$ cat src/rtl/jpeg_bitstream_reader.sv
// JPEG entropy-coded segment reader.
// Strips 0xFF00 byte stuffing and discards 0xFF fill bytes. A marker halts
// input until it is acknowledged. An MSB-first bit buffer feeds a 16-bit
// look-ahead window to the Huffman decoder.
module jpeg_bitstream_reader #(
  parameter int BUF_BITS  = 32,
  parameter int PEEK_BITS = 16
) (
  input  logic                 clock,
  input  logic                 reset,
  input  logic [7:0]           in_byte,
  input  logic                 in_valid,
  output logic                 in_ready,
  input  logic                 consume,
  input  logic [4:0]           consume_len,
  input  logic                 align,
  input  logic                 flush,
  output logic [PEEK_BITS-1:0] peek_bits,
  output logic [5:0]           bits_avail,
  output logic                 marker_valid,
  output logic [7:0]           marker_code,
  input  logic                 marker_ack,
  output logic                 underflow
);

  typedef enum logic [1:0] {S_DATA, S_FF, S_MARK} state_t;

  // A byte may only land when a whole byte of room is guaranteed before consume.
  localparam logic [5:0] FILL_MAX = 6'(BUF_BITS - 8);

  state_t              state_q, state_d;
  logic [BUF_BITS-1:0] buf_q;       // oldest bit at MSB, unused low bits kept zero
  logic [5:0]          avail_q;
  logic                mv_q;
  logic [7:0]          mc_q;
  logic                uf_q;

  logic                accept;
  logic                app;
  logic [7:0]          app_byte;
  logic                mk_set;
  logic                mk_clr;

  logic                bad_len;
  logic [BUF_BITS-1:0] buf_c, buf_a, buf_n;
  logic [5:0]          av_c, av_a, av_n;
  logic [2:0]          pad;

  // Input handshake: a consume in the same cycle is deliberately not credited.
  always_comb begin
    in_ready = !reset && !flush && (state_q != S_MARK) && (avail_q <= FILL_MAX);
  end

  assign accept = in_valid && in_ready;

  // Unstuffing FSM: next state plus append/marker decisions.
  always_comb begin
    state_d  = state_q;
    app      = 1'b0;
    app_byte = in_byte;
    mk_set   = 1'b0;
    mk_clr   = 1'b0;
    if (flush) begin
      state_d = S_DATA;
    end else begin
      case (state_q)
        S_DATA: begin
          if (accept) begin
            if (in_byte == 8'hFF) state_d = S_FF;
            else                  app     = 1'b1;
          end
        end
        S_FF: begin
          if (accept) begin
            if (in_byte == 8'h00) begin
              // Stuffed zero: the preceding 0xFF was real data.
              app      = 1'b1;
              app_byte = 8'hFF;
              state_d  = S_DATA;
            end else if (in_byte != 8'hFF) begin
              mk_set  = 1'b1;
              state_d = S_MARK;
            end
          end
        end
        S_MARK: begin
          if (marker_ack) begin
            mk_clr  = 1'b1;
            state_d = S_DATA;
          end
        end
        default: state_d = S_DATA;
      endcase
    end
  end

  // FSM state register.
  always_ff @(posedge clock) begin
    if (reset) state_q <= S_DATA;
    else       state_q <= state_d;
  end

  // Bit buffer next value: consume, then align, then append.
  always_comb begin
    bad_len = consume && (consume_len != 5'd0) &&
              ((consume_len > 5'd16) || ({1'b0, consume_len} > avail_q));
    buf_c = buf_q;
    av_c  = avail_q;
    if (bad_len) begin
      buf_c = '0;
      av_c  = '0;
    end else if (consume) begin
      buf_c = buf_q << consume_len;
      av_c  = avail_q - 6'(consume_len);
    end
    // Whole bytes sit behind a partial head byte, so the head remainder is the pad.
    pad   = align ? av_c[2:0] : 3'd0;
    buf_a = buf_c << pad;
    av_a  = av_c - 6'(pad);
    buf_n = buf_a;
    av_n  = av_a;
    if (app) begin
      buf_n = buf_a | ({app_byte, {(BUF_BITS-8){1'b0}}} >> av_a);
      av_n  = av_a + 6'd8;
    end
  end

  // Buffer, marker and sticky-error registers; flush wins over every strobe.
  always_ff @(posedge clock) begin
    if (reset) begin
      buf_q   <= '0;
      avail_q <= '0;
      mv_q    <= 1'b0;
      mc_q    <= 8'h00;
      uf_q    <= 1'b0;
    end else if (flush) begin
      buf_q   <= '0;
      avail_q <= '0;
      mv_q    <= 1'b0;
      uf_q    <= 1'b0;
    end else begin
      buf_q   <= buf_n;
      avail_q <= av_n;
      if (mk_set) begin
        mv_q <= 1'b1;
        mc_q <= in_byte;
      end else if (mk_clr) begin
        mv_q <= 1'b0;
      end
      if (bad_len) uf_q <= 1'b1;
    end
  end

  assign peek_bits    = buf_q[BUF_BITS-1 -: PEEK_BITS];
  assign bits_avail   = avail_q;
  assign marker_valid = mv_q;
  assign marker_code  = mc_q;
  assign underflow    = uf_q;

endmodule

$ cat config.mk
export PLATFORM = ihp-sg13g2
export DESIGN_NAME = jpeg_bitstream_reader
export DESIGN_NICKNAME = d
export VERILOG_FILES = /design/src/rtl/jpeg_bitstream_reader.sv
export SDC_FILE = /design/constraint.sdc
export NUM_CORES = 1
export LEC_CHECK = 0
export BUFFER_PORTS_ARGS = -buffer_cell sg13g2_buf_2
export CAP_MARGIN = 40
export CORE_MARGIN = 24
export CORE_UTILIZATION = 62
export DETAILED_ROUTE_END_ITERATION = 8
export GPL_TIMING_DRIVEN = 0
export PLACE_DENSITY = 0.82
export SYNTH_ARGS = -nofsm -noshare
export SYNTH_HDL_FRONTEND = slang
export SYNTH_SLANG_ARGS = --single-unit
$ cat constraint.sdc
create_clock -name clock -period 2.6 [get_ports clock]
set_clock_uncertainty 0.1 [all_clocks]
set_input_delay 0.52 -clock clock [delete_from_list [all_inputs] [get_ports clock]]
set_output_delay 0.52 -clock clock [all_outputs]
set_load 0.1 [all_outputs]
# [Yosys cells after proc, flatten, opt, wreduce, memory -nomap -nowiden]
# Index checks and enable logic that the tools add are counted.
[word_totals] register_bits=50 inputBits=20 elab_cells=77
[op_classes] addsub=3 magnitude_cmp=3 eq_ne=10 shift=3 n_mux=34 n_bitwise=2 reduce_logical=16
[op_table] operator="32-bit 2-to-1 mux" count=3
[op_table] operator="8-bit 2-to-1 mux" count=4
[op_table] operator="32-bit bitwise OR" count=1
[op_table] operator="32-bit by 3-bit << shifter with 32-bit output" count=1
[op_table] operator="32-bit by 5-bit << shifter with 32-bit output" count=1
[op_table] operator="32-bit by 6-bit >> shifter with 32-bit output" count=1
[op_table] operator="6-bit 2-to-1 mux" count=3
[op_table] operator="1-bit 2-to-1 mux" count=15
[op_table] operator="2-bit 2-to-1 mux" count=6
[op_table] operator="2-bit inequality test, second input constant" count=5
[op_table] operator="8-bit equality test, second input constant" count=1
[op_table] operator="8-bit logical NOT" count=1
[op_table] operator="8-bit inequality test, second input constant" count=1
[op_table] operator="6-bit by 4-bit adder with 6-bit output, second input constant" count=1
[op_table] operator="5-bit by 6-bit > comparator with 1-bit output" count=1
[op_table] operator="6-bit by 5-bit less-or-equal comparator with 1-bit output, second input constant" count=1
[op_table] operator="1-bit logical AND" count=6
[op_table] operator="2-bit one-hot mux with 3 select lines" count=1
[op_table] operator="6-bit by 3-bit subtractor with 6-bit output" count=1
[op_table] operator="6-bit by 5-bit subtractor with 6-bit output" count=1
[op_table] operator="5-bit > comparator, second input constant" count=1
[op_table] operator="5-bit AND reduction" count=1
[op_table] operator="5-bit nonzero test" count=1
[op_table] operator="3-bit 2-to-1 mux" count=1
[op_table] operator="11 further kinds" count=12

# [Longest topological paths before layout]
# Gate-level depths: netlist (run 1).
[logic_depth] word_depth=11 depth_mapped=15

# [Worst setup path before layout (run 1)]
# No wires, ideal clock.
[synth_path] path_kind="input to register" startpoint="input consume_len[1]" endpoint="register buf_q[16]" arrival_ps=2077 t_required_ps=2371 slack_ps=294 path_stages=12 cell_sequence="buf_8 -> or4_1 -> buf_4 -> or2_1 -> a221oi_1 -> o21ai_1 -> buf_4 -> nor2_2 -> mux4_1 -> and2_1 -> nor3_1 -> o21ai_1"
[synth_between] elab_chain_cells=9 elab_cells_between_ends=18 cone_classes="2 x add/sub; 2 x order compare; 3 x shift; 6 x mux; 1 x bitwise; 4 x reduce/logical"
[synth_rtl] item="start: declaration" line_no="15" source="input logic [4:0] consume_len,"
[synth_rtl] item="5-bit by 6-bit > comparator with 1-bit output (tied with other cells)" line_no="106" source="((consume_len > 5'd16) || ({1'b0, consume_len} > avail_q));"
[synth_rtl] item="1-bit logical OR or 1-bit logical AND (tied branches)" line_no="106, 105"
[synth_rtl] item="1-bit logical AND" line_no="105" source="bad_len = consume && (consume_len != 5'd0) &&"
[synth_rtl] item="6-bit 2-to-1 mux" line_no="109" source="if (bad_len) begin"
[synth_rtl] item="3-bit 2-to-1 mux" line_no="117" source="pad = align ? av_c[2:0] : 3'd0;"
[synth_rtl] item="6-bit by 3-bit subtractor with 6-bit output" line_no="119" source="av_a = av_c - 6'(pad);"
[synth_rtl] item="32-bit by 6-bit >> shifter with 32-bit output" line_no="123" source="buf_n = buf_a | ({app_byte, {(BUF_BITS-8){1'b0}}} >> av_a);"
[synth_rtl] item="32-bit bitwise OR" line_no="123"
[synth_rtl] item="32-bit 2-to-1 mux *" line_no="122" source="if (app) begin"
[synth_rtl] item="end signal: assignment" line_no="142" source="buf_q <= buf_n;"
[synth_rtl] item="end: declaration" line_no="32" source="logic [BUF_BITS-1:0] buf_q;"
# Every way passes the cells marked *; elsewhere a longest branch is shown, timed or not.
# A chain may end at the register's enable or synchronous reset.

# [Worst setup path in the final report (run 1)]
[layout_path] startpoint="input consume_len[2]" endpoint="register buf_q[22]"
# The elaborated chain is that of the path after synthesis.

==> results of run 1 <==
==> routing by layer <==
layer	up-vias	routed length (um)
Metal4	100	6340
Metal5	-	769
Metal1	4012	-
Metal3	948	17300
Metal2	4083	16400
==> cells by family (layout without fill, tap and decap cells) <==
group	after synthesis	after routing
AOI/OAI and AO/OA	227	227
xor gates and xnor gates	7	7
buffers and inverters	151	325
DFF	50	50
muxes	108	108
other	1	50
and+or+nand+nor	434	434
==> cell type report <==
| type | instances | area [um^2] | area share |
|---|---|---|---|
| multi-input cells | 776 | 9180 | 0.611 |
| tie cells | 50 | 363 | 0.0241 |
| clock buffers | 9 | 212 | 0.0141 |
| repair buffers | 161 | 1500 | 0.0997 |
| inverters | 22 | 125 | 0.00833 |
| clock inverters | 6 | 32.7 | 0.00217 |
| plain buffers | 127 | 1160 | 0.0775 |
| flip-flops and latches | 50 | 2450 | 0.163 |
==> state kept, by name (all words and copies together), names as in the netlist <==
name,count
bits_avail,6
buf_q,32
marker_code,8
marker_valid,1
state_q,2
underflow,1
==> repair_timing <==
action / CTS / global route
setup endpoints to repair: 33 / 33
pin swaps: 16 / 22
endpoints found under the hold margin: 0 / 0
setup buffers: 18 / 28
resized for setup: 33 / 45
==> report_power, final <==
part | internal, mW | switching (mW)
registers | 1.06 | 0.0112
clock network | 0.262 | 0.210
logic | 0.285 | 0.409
==> worst min path at each step <==
| stage | startpoint | to | slack, ns | cells after the start |
|---|---|---|---|---|
| 6_report | state_q[1]$_SDFFE_PP0P_ | state_q[0]$_SDFFE_PP0P_ | 0.19 | 1 |
| 5_1_grt | state_q[1]$_SDFFE_PP0P_ | state_q[0]$_SDFFE_PP0P_ | 0.22 | 1 |
| 4_1_cts | state_q[1]$_SDFFE_PP0P_ | state_q[0]$_SDFFE_PP0P_ | 0.19 | 1 |
| 3_5_place_dp | state_q[1]$_SDFFE_PP0P_ | state_q[0]$_SDFFE_PP0P_ | 0.18 | 1 |
| 3_3_place_gp | underflow$_SDFFE_PP0P_ | underflow$_SDFFE_PP0P_ | 0.18 | 2 |
| 2_1_floorplan | state_q[1]$_SDFFE_PP0P_ | state_q[0]$_SDFFE_PP0P_ | 0.16 | 1 |
==> stage by stage <==
| stage | hold slack, ns | std cells | instance area (um^2) | util |
|---|---|---|---|---|
| after CTS | 0.193 | 1175 | 14600 | 0.727 |
| after detailed placement | 0.184 | 1142 | 14100 | 0.703 |
| final | 0.188 | 1201 | 15000 | 0.749 |
| after floorplan | 0.158 | 1027 | 13200 | - |
| after global routing | 0.216 | 1201 | 15000 | 0.749 |
| after global placement | 0.181 | 1071 | 13600 | 0.677 |
==> placed cells by master, fill, tap and decap left out <==
cell type	count
a21oi_1	46
nand2_1	73
nand2b_1	25
or3_1	2
a22oi_1	41
a21o_1	33
nor2b_1	33
buf_8	21
xor2_1	1
buf_1	143
and3_1	10
buf_4	25
nor2_1	93
nor4_1	12
xnor2_1	6
and4_1	2
or4_1	4
buf_2	108
a21oi_2	2
o21ai_1	67
mux4_1	36
tiehi	50
nand3b_1	9
mux2_1	72
and2_1	27
dfrbpq_1	50
inv_4	1
inv_1	27
a221oi_1	38
nor3_1	30
nand4_1	26
nand2_2	3
nand3_1	47
nand2b_2	2
nor2_2	7
nor3_2	5
or2_1	20
nor4_2	4
==> out/summary.md, run 1 <==
The flow ran to the end, and the final reports show no timing, DRC or antenna violations. The global routing stage identified its most utilized layer as Metal2. The number of well taps is 0.

On the critical path, the stage with the largest delay is an instance of o21ai_1. The tightest slew margin relative to the limit was 0.831. The maximum net fanout on the critical path came out at 8. The sort of element at the start of the critical path is a primary input.

The tools report the number of max-fanout violations in the final report as 0. The cell area after technology mapping is 12800 um^2, and the largest net degree at the start of global routing is 9. The post-synthesis simple-gate area fraction was 0.300; the actual slew at the worst max-slew pin was 0.423 ns. By count the netlist is led by nor2_1, buf_1, nand2_1. The overall die area came out at 36800 um^2. The tree is rooted in a buf_8. Across all setup checks in the final design, the least slack found is 0.00991 ns. The synthesized area divided by synthesized cell count was 13.1 um^2; the leakage power of the design was 402 nW. Clock tree synthesis found a total of 50 sinks. The power per cell area works out to 149 nW/um^2. The logs give 5 for the number of detailed-route iterations in the first pass and 60.1 mm for the global-route wire length before repair. The mux cell area share after synthesis came out at 0.209.

Predominant post-synthesis flop cell: dfrbpq_1. TritonCTS built the clock tree. From bottom edge to top edge, the die measures 192 um. The initial antenna violation count is 0, and the setup total negative slack is 0 ns. In this run the standard cell core region covers 20100 um^2. The residual DRC count was 0. The endpoint identified for the worst register-to-register timing path is buf_q[11]$_SDFF_PP0_. The number of antenna diodes was 0; the number of distinct standard cells referenced by the synthesized netlist was 36. Routability-driven placement finished with a final weighted congestion of 0.640. Number of antenna-violating nets in the routed design: 0.

The tools report the last element of the critical path as buf_q[22]$_SDFF_PP0_. Via density per instance: 7.61. The class of the most critical hold timing path is reg2reg. In this run the core area contains 37 standard-cell rows. The routed wirelength normalized by instance count was 33.9 um; the worst path buffer plus inverter count was 5. Clock-pin slew was measured on the worst setup and hold paths at 0.04 ns. The global-route track usage on Metal4 came out at 0.0301. At the placement stage, the worst setup path has a slack of -0.714 ns. The total power of the final layout came out at 2.24 mW. The tools report the count of mapped cells out of synthesis as 978.

The logs give 32.3 mm for the detailed placement HPWL and 40.8 mm for the routed wire length. The logs give 0.144 for the global router's overall resource usage and 0 for the number of hold violations in the final report. Clock tree synthesis inserted a total of 9 buffers.

The worst register-to-register path has a depth of 15. By instance count, the leading cell after synthesis is nor2_1. The total number of vias is 9143. For the worst setup path, the data required time is 2.56 ns. The filler cells instantiated in the layout total 938.

The worst vdd rail ir drop is 4010 uV. The complex-gate fraction of the synthesized area is 0.192, and the total congestion overflow is 0. Relative to the synthesized area, the layout overhead comes to 17.1%. The H-tree was split into 3 levels. The launch instance of the worst register-to-register path was bits_avail[2]$_SDFF_PP0_. The horizontal die dimension was 192 um. The logs give 0 for the number of max-slew violations in the final report and 0.191 for the proportion of synthesized chip area in sequential cells. By startpoint and endpoint, the worst setup path is classified as in2reg. Number of buffers added to fix hold violations after cts: 0.

The cell that appears most often on the critical path is buf_1. Buffer depth of the longest clock path: 2. In this run, the number of DRC markers left after iteration 0 of detailed routing was 1160. The number of warnings reported in the yosys synthesis log is 1, and the initial core utilization is 0.639. The cell type group with the largest total delay on the critical path is buffers and inverters. Yosys attributes the largest share of cell area to dfrbpq_1, mux4_1, mux2_1, nor2_1, buf_1. The fraction of synthesized cell area in xor and xnor cells was 0.00792; the number of placed I/O pins was 53. For the worst setup path, the data arrival time is 2.55 ns.

Input and output buffers added on the ports amount to 44. The share of final-layout standard cells stronger than drive strength 1 came out at 0.148. The run gives 0.14 ns as the setup slack on the worst flop-to-flop path. The cell type with the highest aggregate area in the netlist was dfrbpq_1.

The tools report the number of global-route vias before repair as 8328. The clock reaches the later pin of the worst-skew pair after 0.18 ns. Walking the worst path, the cells encountered are buf_8, inv_1, buf_2, buf_1, buf_1, mux4_1, a22oi_1, nand3_1, o21ai_1, nor3_1, nor4_1, nor2_1, a21o_1. The worst setup path is captured at a register.

The proportion of netlist area held by the largest area contributor works out to 0.191. The count of state elements after synthesis was 50; the global-route track usage on Metal2 was 0.338. The largest family of logic cells by synthesized area was simple AND/OR/NAND/NOR gates. Timing would allow up to 386 MHz. The Metal3 usage was 0.223; the final layout net count was 1217. The critical path starts at consume_len[2]. The worst path in the final design needs a cycle of 2.59 ns, including I/O delays and setup. Across the run, the number of max-cap violations was 0. The maximum single-stage delay on the critical path was 0.27 ns; the count of cell instances traversed by the critical path was 13.

Setup violations remaining at the end of the flow were counted as 0. The final critical-path share of the clock period is 0.996.
No activity file was read; power rests on OpenSTA's default activity.
==> run 2: changes to the inputs <==
- CORE_ASPECT_RATIO: not set -> 0.5
- MAX_ROUTING_LAYER: not set -> Metal4
==> out/summary.md, run 2 (synthesis gave the netlist of run 1 again) <==
Highest-count cells in the layout ignoring fill and taps: buf_1, buf_2, nor2_1, nand2_1, mux2_1 (unchanged). The residual DRC count was 0 (unchanged); the signed area change from the synthesized netlist to the final layout was 17.7% (was 17.1%). The tools report the combinational cell fraction of total power as 0.315 (was 0.310).

The highest metal layer used by the detailed router was Metal4 (was Metal5). The initial antenna violation count is 0 (unchanged). The most prevalent standard cell on the critical path is buf_8 (was buf_1). The post-layout instance area is 15100 um^2 (was 15000 um^2), and the clock input transition at the sequential cells of the worst setup and hold paths is 0.04 ns (about the same).

The highest achievable clock rate came out at 380 MHz (was 386 MHz). The register share of total power is 0.472 (was 0.479), and the detailed placement HPWL is 32.7 mm (was 32.3 mm). Worst path buffer plus inverter count: 6 (was 5). The post-layout minimum cycle time is 2.63 ns (was 2.59 ns).

The final reports fail on setup timing. The data required time at the worst endpoint came out at 2.53 ns (was 2.56 ns). The flip-flop count of the largest register after layout was 32 (unchanged).

The run gives 0 (unchanged) as the number of max-fanout violations in the final report. The most common cell after layout, fill and taps aside is buf_1 (unchanged). The startpoint-to-endpoint class of the critical path is in2reg (unchanged). The run gives 2 (unchanged) as the buffer depth of the longest clock path. The number of max-slew violations in the final report was 0 (unchanged); the horizontal die dimension was 251 um (was 192 um). The share of final-layout standard cells stronger than drive strength 1 is 0.153 (was 0.148), and the number of buffers inserted during clock tree synthesis is 9 (unchanged).

The number of placed I/O pins was 53 (unchanged). The logs give 0 (unchanged) for the max-cap check violation count and 50 (unchanged) for the number of clock sinks. The power per cell area is 150 nW/um^2 (was 149 nW/um^2), and the global-route wire length before repair is 61.5 mm (was 60.1 mm). The logs give 9242 (was 9143) for the total number of vias and 26 (was 37) for the number of rows in the core area. The global placement routability congestion is 0.763 (was 0.640). The path depth of the worst reg2reg path works out to 15 (unchanged). The routed wirelength normalized by instance count came out at 35.0 um (was 33.9 um).

The number of detailed-route iterations in the first pass came out at 6 (was 5). The maximum single-stage delay on the critical path was 0.31 ns (was 0.27 ns). Cell type group with the largest total delay on the critical path: buffers and inverters (unchanged). Launch instance of the worst min-delay path: state_q[1]$_SDFFE_PP0P_ (unchanged). The run gives 4.95 mm (was 6.34 mm) as the Metal4 layer wire length in the routed design.

The H-tree depth reported by CTS is 3 (unchanged), and the filler cell count in the final layout is 943 (was 938). The final critical-path share of the clock period works out to 1.01 (was 0.996). The tools report the sort of element at the start of the critical path as a primary input (unchanged). The tools report the buffer cell driving the clock tree root as buf_8 (unchanged). The run gives 0 (unchanged) as the number of antenna diodes.

The register with the highest flop count is buf_q (unchanged). The run gives 0 (unchanged) as the number of well taps. The setup slack of the critical path after layout is -0.0312 ns (was 0.00991 ns). The total congestion overflow was 0 (unchanged). The via density per instance was 7.73 (was 7.61). The run gives 9 (unchanged) as the largest net degree at the start of global routing.

The flow ran to the end, but the final reports show violations. The global router's overall resource usage was 0.199 (was 0.144). The actual slew at the worst max-slew pin was 0.434 ns (was 0.423 ns); the vertical die dimension was 150 um (was 192 um). Setup repair after global routing could not meet its margin everywhere. The detailed-routing wirelength on Metal2 is 15.9 mm (was 16.4 mm). Cell with the biggest individual delay on the critical path: mux4_1 (was o21ai_1). Quantity of I/O buffers inserted on ports: 44 (unchanged). The run gives 0.827 (was 0.831) as the tightest slew margin relative to the limit.

The switching power share of the total was 0.288 (was 0.281). Worst vdd rail ir drop: 2960 uV (was 4010 uV). For the setup slack on the worst flop-to-flop path, the log shows 0.07 ns (was 0.14 ns).

The total power of the final layout was 2.27 mW (was 2.24 mW). The run gives 0.643 (was 0.639) as the initial core utilization. The terminus of the critical flop-to-flop path was buf_q[30]$_SDFF_PP0_ (was buf_q[11]$_SDFF_PP0_). The maximum net fanout on the critical path came out at 8 (unchanged). The run gives 0.213 (was 0.211) as the clock power share. The tools report the total internal power as 1.61 mW (about the same). The count of routing violations after the opening detailed-route iteration came out at 1680 (was 1160). Cell chain of the critical path: buf_8, buf_4, buf_8, buf_4, buf_8, mux4_1, buf_1, mux2_1, a22oi_1, nand4_1, nor2_1, a21o_1, nor3_1, a221oi_1, a21oi_2 (was buf_8, inv_1, buf_2, buf_1, buf_1, mux4_1, a22oi_1, nand3_1, o21ai_1, nor3_1, nor4_1, nor2_1, a21o_1).

The logs give 0.18 ns (about the same) for the clock latency of the later-clocked register in the worst-skew pair and 2 (was 0) for the count of endpoints failing setup in the final report. TritonCTS built the clock tree. The tools report the cell area after placement as 14100 um^2 (unchanged). The overall die area is 37700 um^2 (was 36800 um^2).

The sink of the worst hold path is state_q[0]$_SDFFE_PP0P_ (unchanged). Critical path endpoint category: a register (unchanged). The class of the most critical hold timing path was reg2reg (unchanged).

The net switching power of the design was 0.653 mW (was 0.630 mW). The tools report the signal arrival time at the worst endpoint as 2.56 ns (was 2.55 ns). The tools report the final layout net count as 1212 (was 1217).

The tools report the routed wire length as 41.9 mm (was 40.8 mm). The launch instance of the worst register-to-register path is bits_avail[2]$_SDFF_PP0_ (unchanged). The number of hold violations in the final report was 0 (unchanged). The tools report the number of antenna-violating nets in the routed design as 0 (unchanged). The run gives 21.1 mm (was 17.3 mm) as the Metal3 routed wirelength. The number of global-route vias before repair is 8673 (was 8328). The logs give 389 nW (was 402 nW) for the leakage power of the design and 20000 um^2 (was 20100 um^2) for the core region area.

The worst hold path stage count is 1 (unchanged).
run 2: cell types whose count changed in the layout (fill, tap and decap cells not counted), moves of 2 or more:
cell,before,now
buf_2,108,101
buf_4,25,28
buf_1,143,137
buf_8,21,25
a21oi_2,2,4
a21oi_1,46,44
run 2: what timing repair did:
item | CTS | global route
pin swaps | 14 | 27
resized for setup | 41 | 61
setup buffers | 18 | 23
hold buffers | 0 | 0
setup endpoints to repair | 33 | 33
run 2: final cells by class:
class / count / area (um^2) / share of cell area
Buffer: 127 / 1170 / 0.0774
Clock buffer: 9 / 212 / 0.0140
Clock inverter: 6 / 32.7 / 0.00216
Inverter: 22 / 127 / 0.00840
Multi-Input combinational cell: 776 / 9190 / 0.608
Sequential cell: 50 / 2450 / 0.162
Tie cell: 50 / 363 / 0.0240
Timing Repair Buffer: 156 / 1570 / 0.104
run 2: power by group through the flow:
stage / clock network [mW] / registers (mW) / logic, mW
global placement: 0 / 1.08 / 0.577
detailed placement: 0 / 1.08 / 0.619
CTS: 0.485 / 1.07 / 0.638
finish: 0.483 / 1.07 / 0.714
global route: 0.522 / 1.07 / 0.741
floorplan: 0 / 1.08 / 0.441
run 2: routing by layer:
layer,vias to the layer above,global-route usage
Metal5,-,-
Metal4,0,0.00571
Metal3,985,0.262
Metal2,4256,0.309
Metal1,4001,-
run 2: metrics by stage:
step	setup TNS (ns)	hold WS [ns]	worst slack, ns	std cells	utilization
detailed placement	-12.70	0.182	-0.839	1142	0.707
global route	-0.172	0.227	-0.0693	1196	0.757
floorplan	0	0.158	0.294	1027	-
global placement	-0.944	0.175	-0.277	1071	0.681
finish	-0.0329	0.188	-0.0312	1196	0.757
CTS	0	0.193	0.000631	1175	0.733
run 2: worst max path at each step:
stage	from	end	cells past startpoint
floorplan	consume_len[1]	buf_q[16]$_SDFF_PP0_	12
global route	consume	buf_q[9]$_SDFF_PP0_	16
CTS	align	buf_q[30]$_SDFF_PP0_	14
finish	consume_len[0]	buf_q[30]$_SDFF_PP0_	15
global placement	consume_len[0]	buf_q[30]$_SDFF_PP0_	13
detailed placement	consume_len[0]	buf_q[30]$_SDFF_PP0_	16
==> run 3: changes to the inputs <==
- CORE_UTILIZATION: 62 -> 64
- PLACE_DENSITY: 0.82 -> 0.85
==> out/summary.md, run 3 (synthesis gave the netlist of run 1 again) <==
The clock latency of the later-clocked register in the worst-skew pair is 0.19 ns (was 0.18 ns), and the actual slew at the worst max-slew pin is 0.456 ns (was 0.434 ns). The maximum single-stage delay on the critical path is 0.28 ns (was 0.31 ns), and the number of global-route vias before repair is 8512 (was 8673). The logs give 9 (unchanged) for the largest net degree at the start of global routing and 18900 um^2 (was 20000 um^2) for the core region area. TritonCTS built the clock tree. The most common cell after layout, fill and taps aside is buf_1 (unchanged).

The final layout net count is 1212 (unchanged), and the clock input transition at the sequential cells of the worst setup and hold paths is 0.04 ns (about the same). Number of clock sinks: 50 (unchanged). The startpoint of the worst setup timing path was consume_len[2] (was consume_len[0]).

The logs give 15200 um^2 (was 15100 um^2) for the post-layout instance area and 4090 uV (was 2960 uV) for the worst vdd rail ir drop. The power per cell area is 151 nW/um^2 (was 150 nW/um^2). The post-placement cell count was 1142 (unchanged). The quantity of I/O buffers inserted on ports is 44 (unchanged).

The setup total negative slack came out at -0.203 ns (was -0.0329 ns). The global router's overall resource usage is 0.203 (was 0.199). The flip-flop count of the largest register after layout came out at 32 (unchanged).

Violated checks: DRC, setup timing (was setup timing). The signal arrival time at the worst endpoint came out at 2.64 ns (was 2.56 ns). The terminus of the critical flop-to-flop path is buf_q[10]$_SDFF_PP0_ (was buf_q[30]$_SDFF_PP0_).

The maximum net fanout on the critical path works out to 8 (unchanged). The flow ran to the end, but the final reports show violations. The filler cell count in the final layout is 800 (was 943), and the highest achievable clock rate is 371 MHz (was 380 MHz). The routed wirelength normalized by instance count was 36.6 um (was 35.0 um). The count of routing violations after the opening detailed-route iteration came out at 1741 (was 1680). For the number of buffers added to fix hold violations after cts, the log shows 0 (unchanged). Buffer cell driving the clock tree root: buf_8 (unchanged).

The sort of element at the start of the critical path was a primary input (unchanged). The setup slack of the critical path after layout was -0.0929 ns (was -0.0312 ns). The overall die area came out at 36800 um^2 (was 37700 um^2).

Cell chain of the critical path: buf_8, buf_1, buf_1, nor3_1, a221oi_1, buf_2, buf_2, nand2b_1, buf_1, buf_1, nor3_1, nor3_1, a22oi_1, o21ai_1 (was buf_8, buf_4, buf_8, buf_4, buf_8, mux4_1, buf_1, mux2_1, a22oi_1, nand4_1, nor2_1, a21o_1, nor3_1, a221oi_1, a21oi_2). The global placement routability congestion came out at 0.770 (was 0.763). Total congestion overflow: 0 (unchanged). Highest-count cells in the layout ignoring fill and taps: buf_1, buf_2, nor2_1, nand2_1, mux2_1 (unchanged). The run gives 0.818 (was 0.827) as the tightest slew margin relative to the limit. The tools report the number of well taps as 0 (unchanged). The tools report the global-route wire length before repair as 62.2 mm (was 61.5 mm). The share of the core filled with cells in the final layout came out at 0.802 (was 0.757). The tools report the number of hold violations in the final report as 0 (unchanged). The number of buffers inserted during clock tree synthesis came out at 9 (unchanged). Max-cap check violation count: 0 (unchanged). The launch instance of the worst register-to-register path is bits_avail[0]$_SDFF_PP0_ (was bits_avail[2]$_SDFF_PP0_). Final critical-path share of the clock period: 1.04 (was 1.01). The cell area after placement was 14100 um^2 (unchanged); the post-layout minimum cycle time was 2.69 ns (was 2.63 ns). Horizontal die dimension: 248 um (was 251 um). The class of the most critical hold timing path was reg2reg (unchanged).

The logs give 0 (unchanged) for the number of max-slew violations in the final report and 1196 (unchanged) for the count of placed standard cells in the final layout, fillers left out. Leakage power of the design: 333 nW (was 389 nW). For the H-tree depth reported by CTS, the log shows 3 (unchanged). The register with the highest flop count is buf_q (unchanged). The tools report the setup slack on the worst flop-to-flop path as 0.02 ns (was 0.07 ns). The signed area change from the synthesized netlist to the final layout was 18.2% (was 17.7%). The number of max-fanout violations in the final report came out at 0 (unchanged). The number of rows in the core area was 25 (was 26); the count of endpoints failing setup in the final report was 6 (was 2). The total number of vias was 9424 (was 9242); the buffer depth of the longest clock path was 2 (unchanged). The run gives 0 (unchanged) as the initial antenna violation count. Critical path endpoint category: a register (unchanged).

Path depth of the worst reg2reg path: 15 (unchanged). The number of antenna diodes was 0 (unchanged); the data required time at the worst endpoint was 2.55 ns (was 2.53 ns). The share of final-layout standard cells stronger than drive strength 1 is 0.161 (was 0.153). The number of antenna-violating nets in the routed design was 0 (unchanged).

The number of placed I/O pins is 53 (unchanged), and the initial core utilization is 0.679 (was 0.643). Total power of the final layout: 2.28 mW (was 2.27 mW). Most prevalent standard cell on the critical path: buf_1 (was buf_8). The via density per instance is 7.88 (was 7.73).

The cell with the biggest individual delay on the critical path is buf_1 (was mux4_1). The number of detailed-route iterations in the first pass was 9 (was 6); the residual DRC count was 8 (was 0). The routed wire length is 43.7 mm (was 41.9 mm). The detailed placement HPWL is 33.2 mm (was 32.7 mm).

The vertical die dimension came out at 148 um (was 150 um). The startpoint-to-endpoint class of the critical path was in2reg (unchanged). The last element of the critical path was buf_q[10]$_SDFF_PP0_ (was buf_q[30]$_SDFF_PP0_).
run 3: cell count changes in the layout (fill, tap and decap cells not counted), moves of 2 or more:
cell and change:
mux2_2 +2, nand2_2 +2, nor2_1 -5, buf_8 +3, nor2_2 +5, mux2_1 -2
nand2_1 -2, buf_2 -2
run 3: final cells by class:
| class | count | area (um^2) | area share |
|---|---|---|---|
| timing repair buffer | 157 | 1590 | 0.105 |
| multi-input combinational | 776 | 9210 | 0.607 |
| inverter | 22 | 127 | 0.00837 |
| buffer | 126 | 1190 | 0.0783 |
| sequential | 50 | 2450 | 0.161 |
| clock inverter | 6 | 32.7 | 0.00215 |
| tie | 50 | 363 | 0.0239 |
| clock buffer | 9 | 212 | 0.0140 |
run 3: worst max-delay path, delay by kind of cell:
| kind | cells | cell delay [ns] |
|---|---|---|
| AOI/OAI and AO/OA | 3 | 0.41 |
| buffers and inverters | 7 | 1.13 |
| and+or+nand+nor | 4 | 0.56 |
run 3: timing repair:
action	CTS	global route
setup buffers	14	28
pin swaps	14	32
resized for setup	43	75
gates cloned	0	0
endpoints found under the setup margin	33	33
run 3: report_power, final:
part	switching [mW]	internal, mW
Sequential	0.0114	1.06
Combinational	0.432	0.296
Clock	0.223	0.262
run 3: stage by stage:
| stage | setup slack, ns | hold slack (ns) |
|---|---|---|
| 3_5_place_dp | -0.860 | 0.178 |
| 3_3_place_gp | -0.247 | 0.180 |
| 5_1_grt | -0.0681 | 0.213 |
| 2_1_floorplan | 0.294 | 0.158 |
| 4_1_cts | 0.00372 | 0.191 |
| 6_report | -0.0929 | 0.196 |
run 3: worst min-delay path by stage:
stage / cells after the start / endpoint / slack (ns) / from
finish: 1 / state_q[0]$_SDFFE_PP0P_ / 0.20 / state_q[1]$_SDFFE_PP0P_
global route: 1 / state_q[0]$_SDFFE_PP0P_ / 0.21 / state_q[1]$_SDFFE_PP0P_
CTS: 1 / state_q[0]$_SDFFE_PP0P_ / 0.19 / state_q[1]$_SDFFE_PP0P_
detailed placement: 1 / state_q[0]$_SDFFE_PP0P_ / 0.18 / state_q[1]$_SDFFE_PP0P_
global placement: 1 / state_q[0]$_SDFFE_PP0P_ / 0.18 / state_q[1]$_SDFFE_PP0P_
floorplan: 1 / state_q[0]$_SDFFE_PP0P_ / 0.16 / state_q[1]$_SDFFE_PP0P_
run 3: layer usage:
metal | track usage | wire length, um
Metal5 | - | 0
Metal3 | 0.261 | 21000
Metal2 | 0.325 | 16200
Metal4 | 0.00623 | 6490
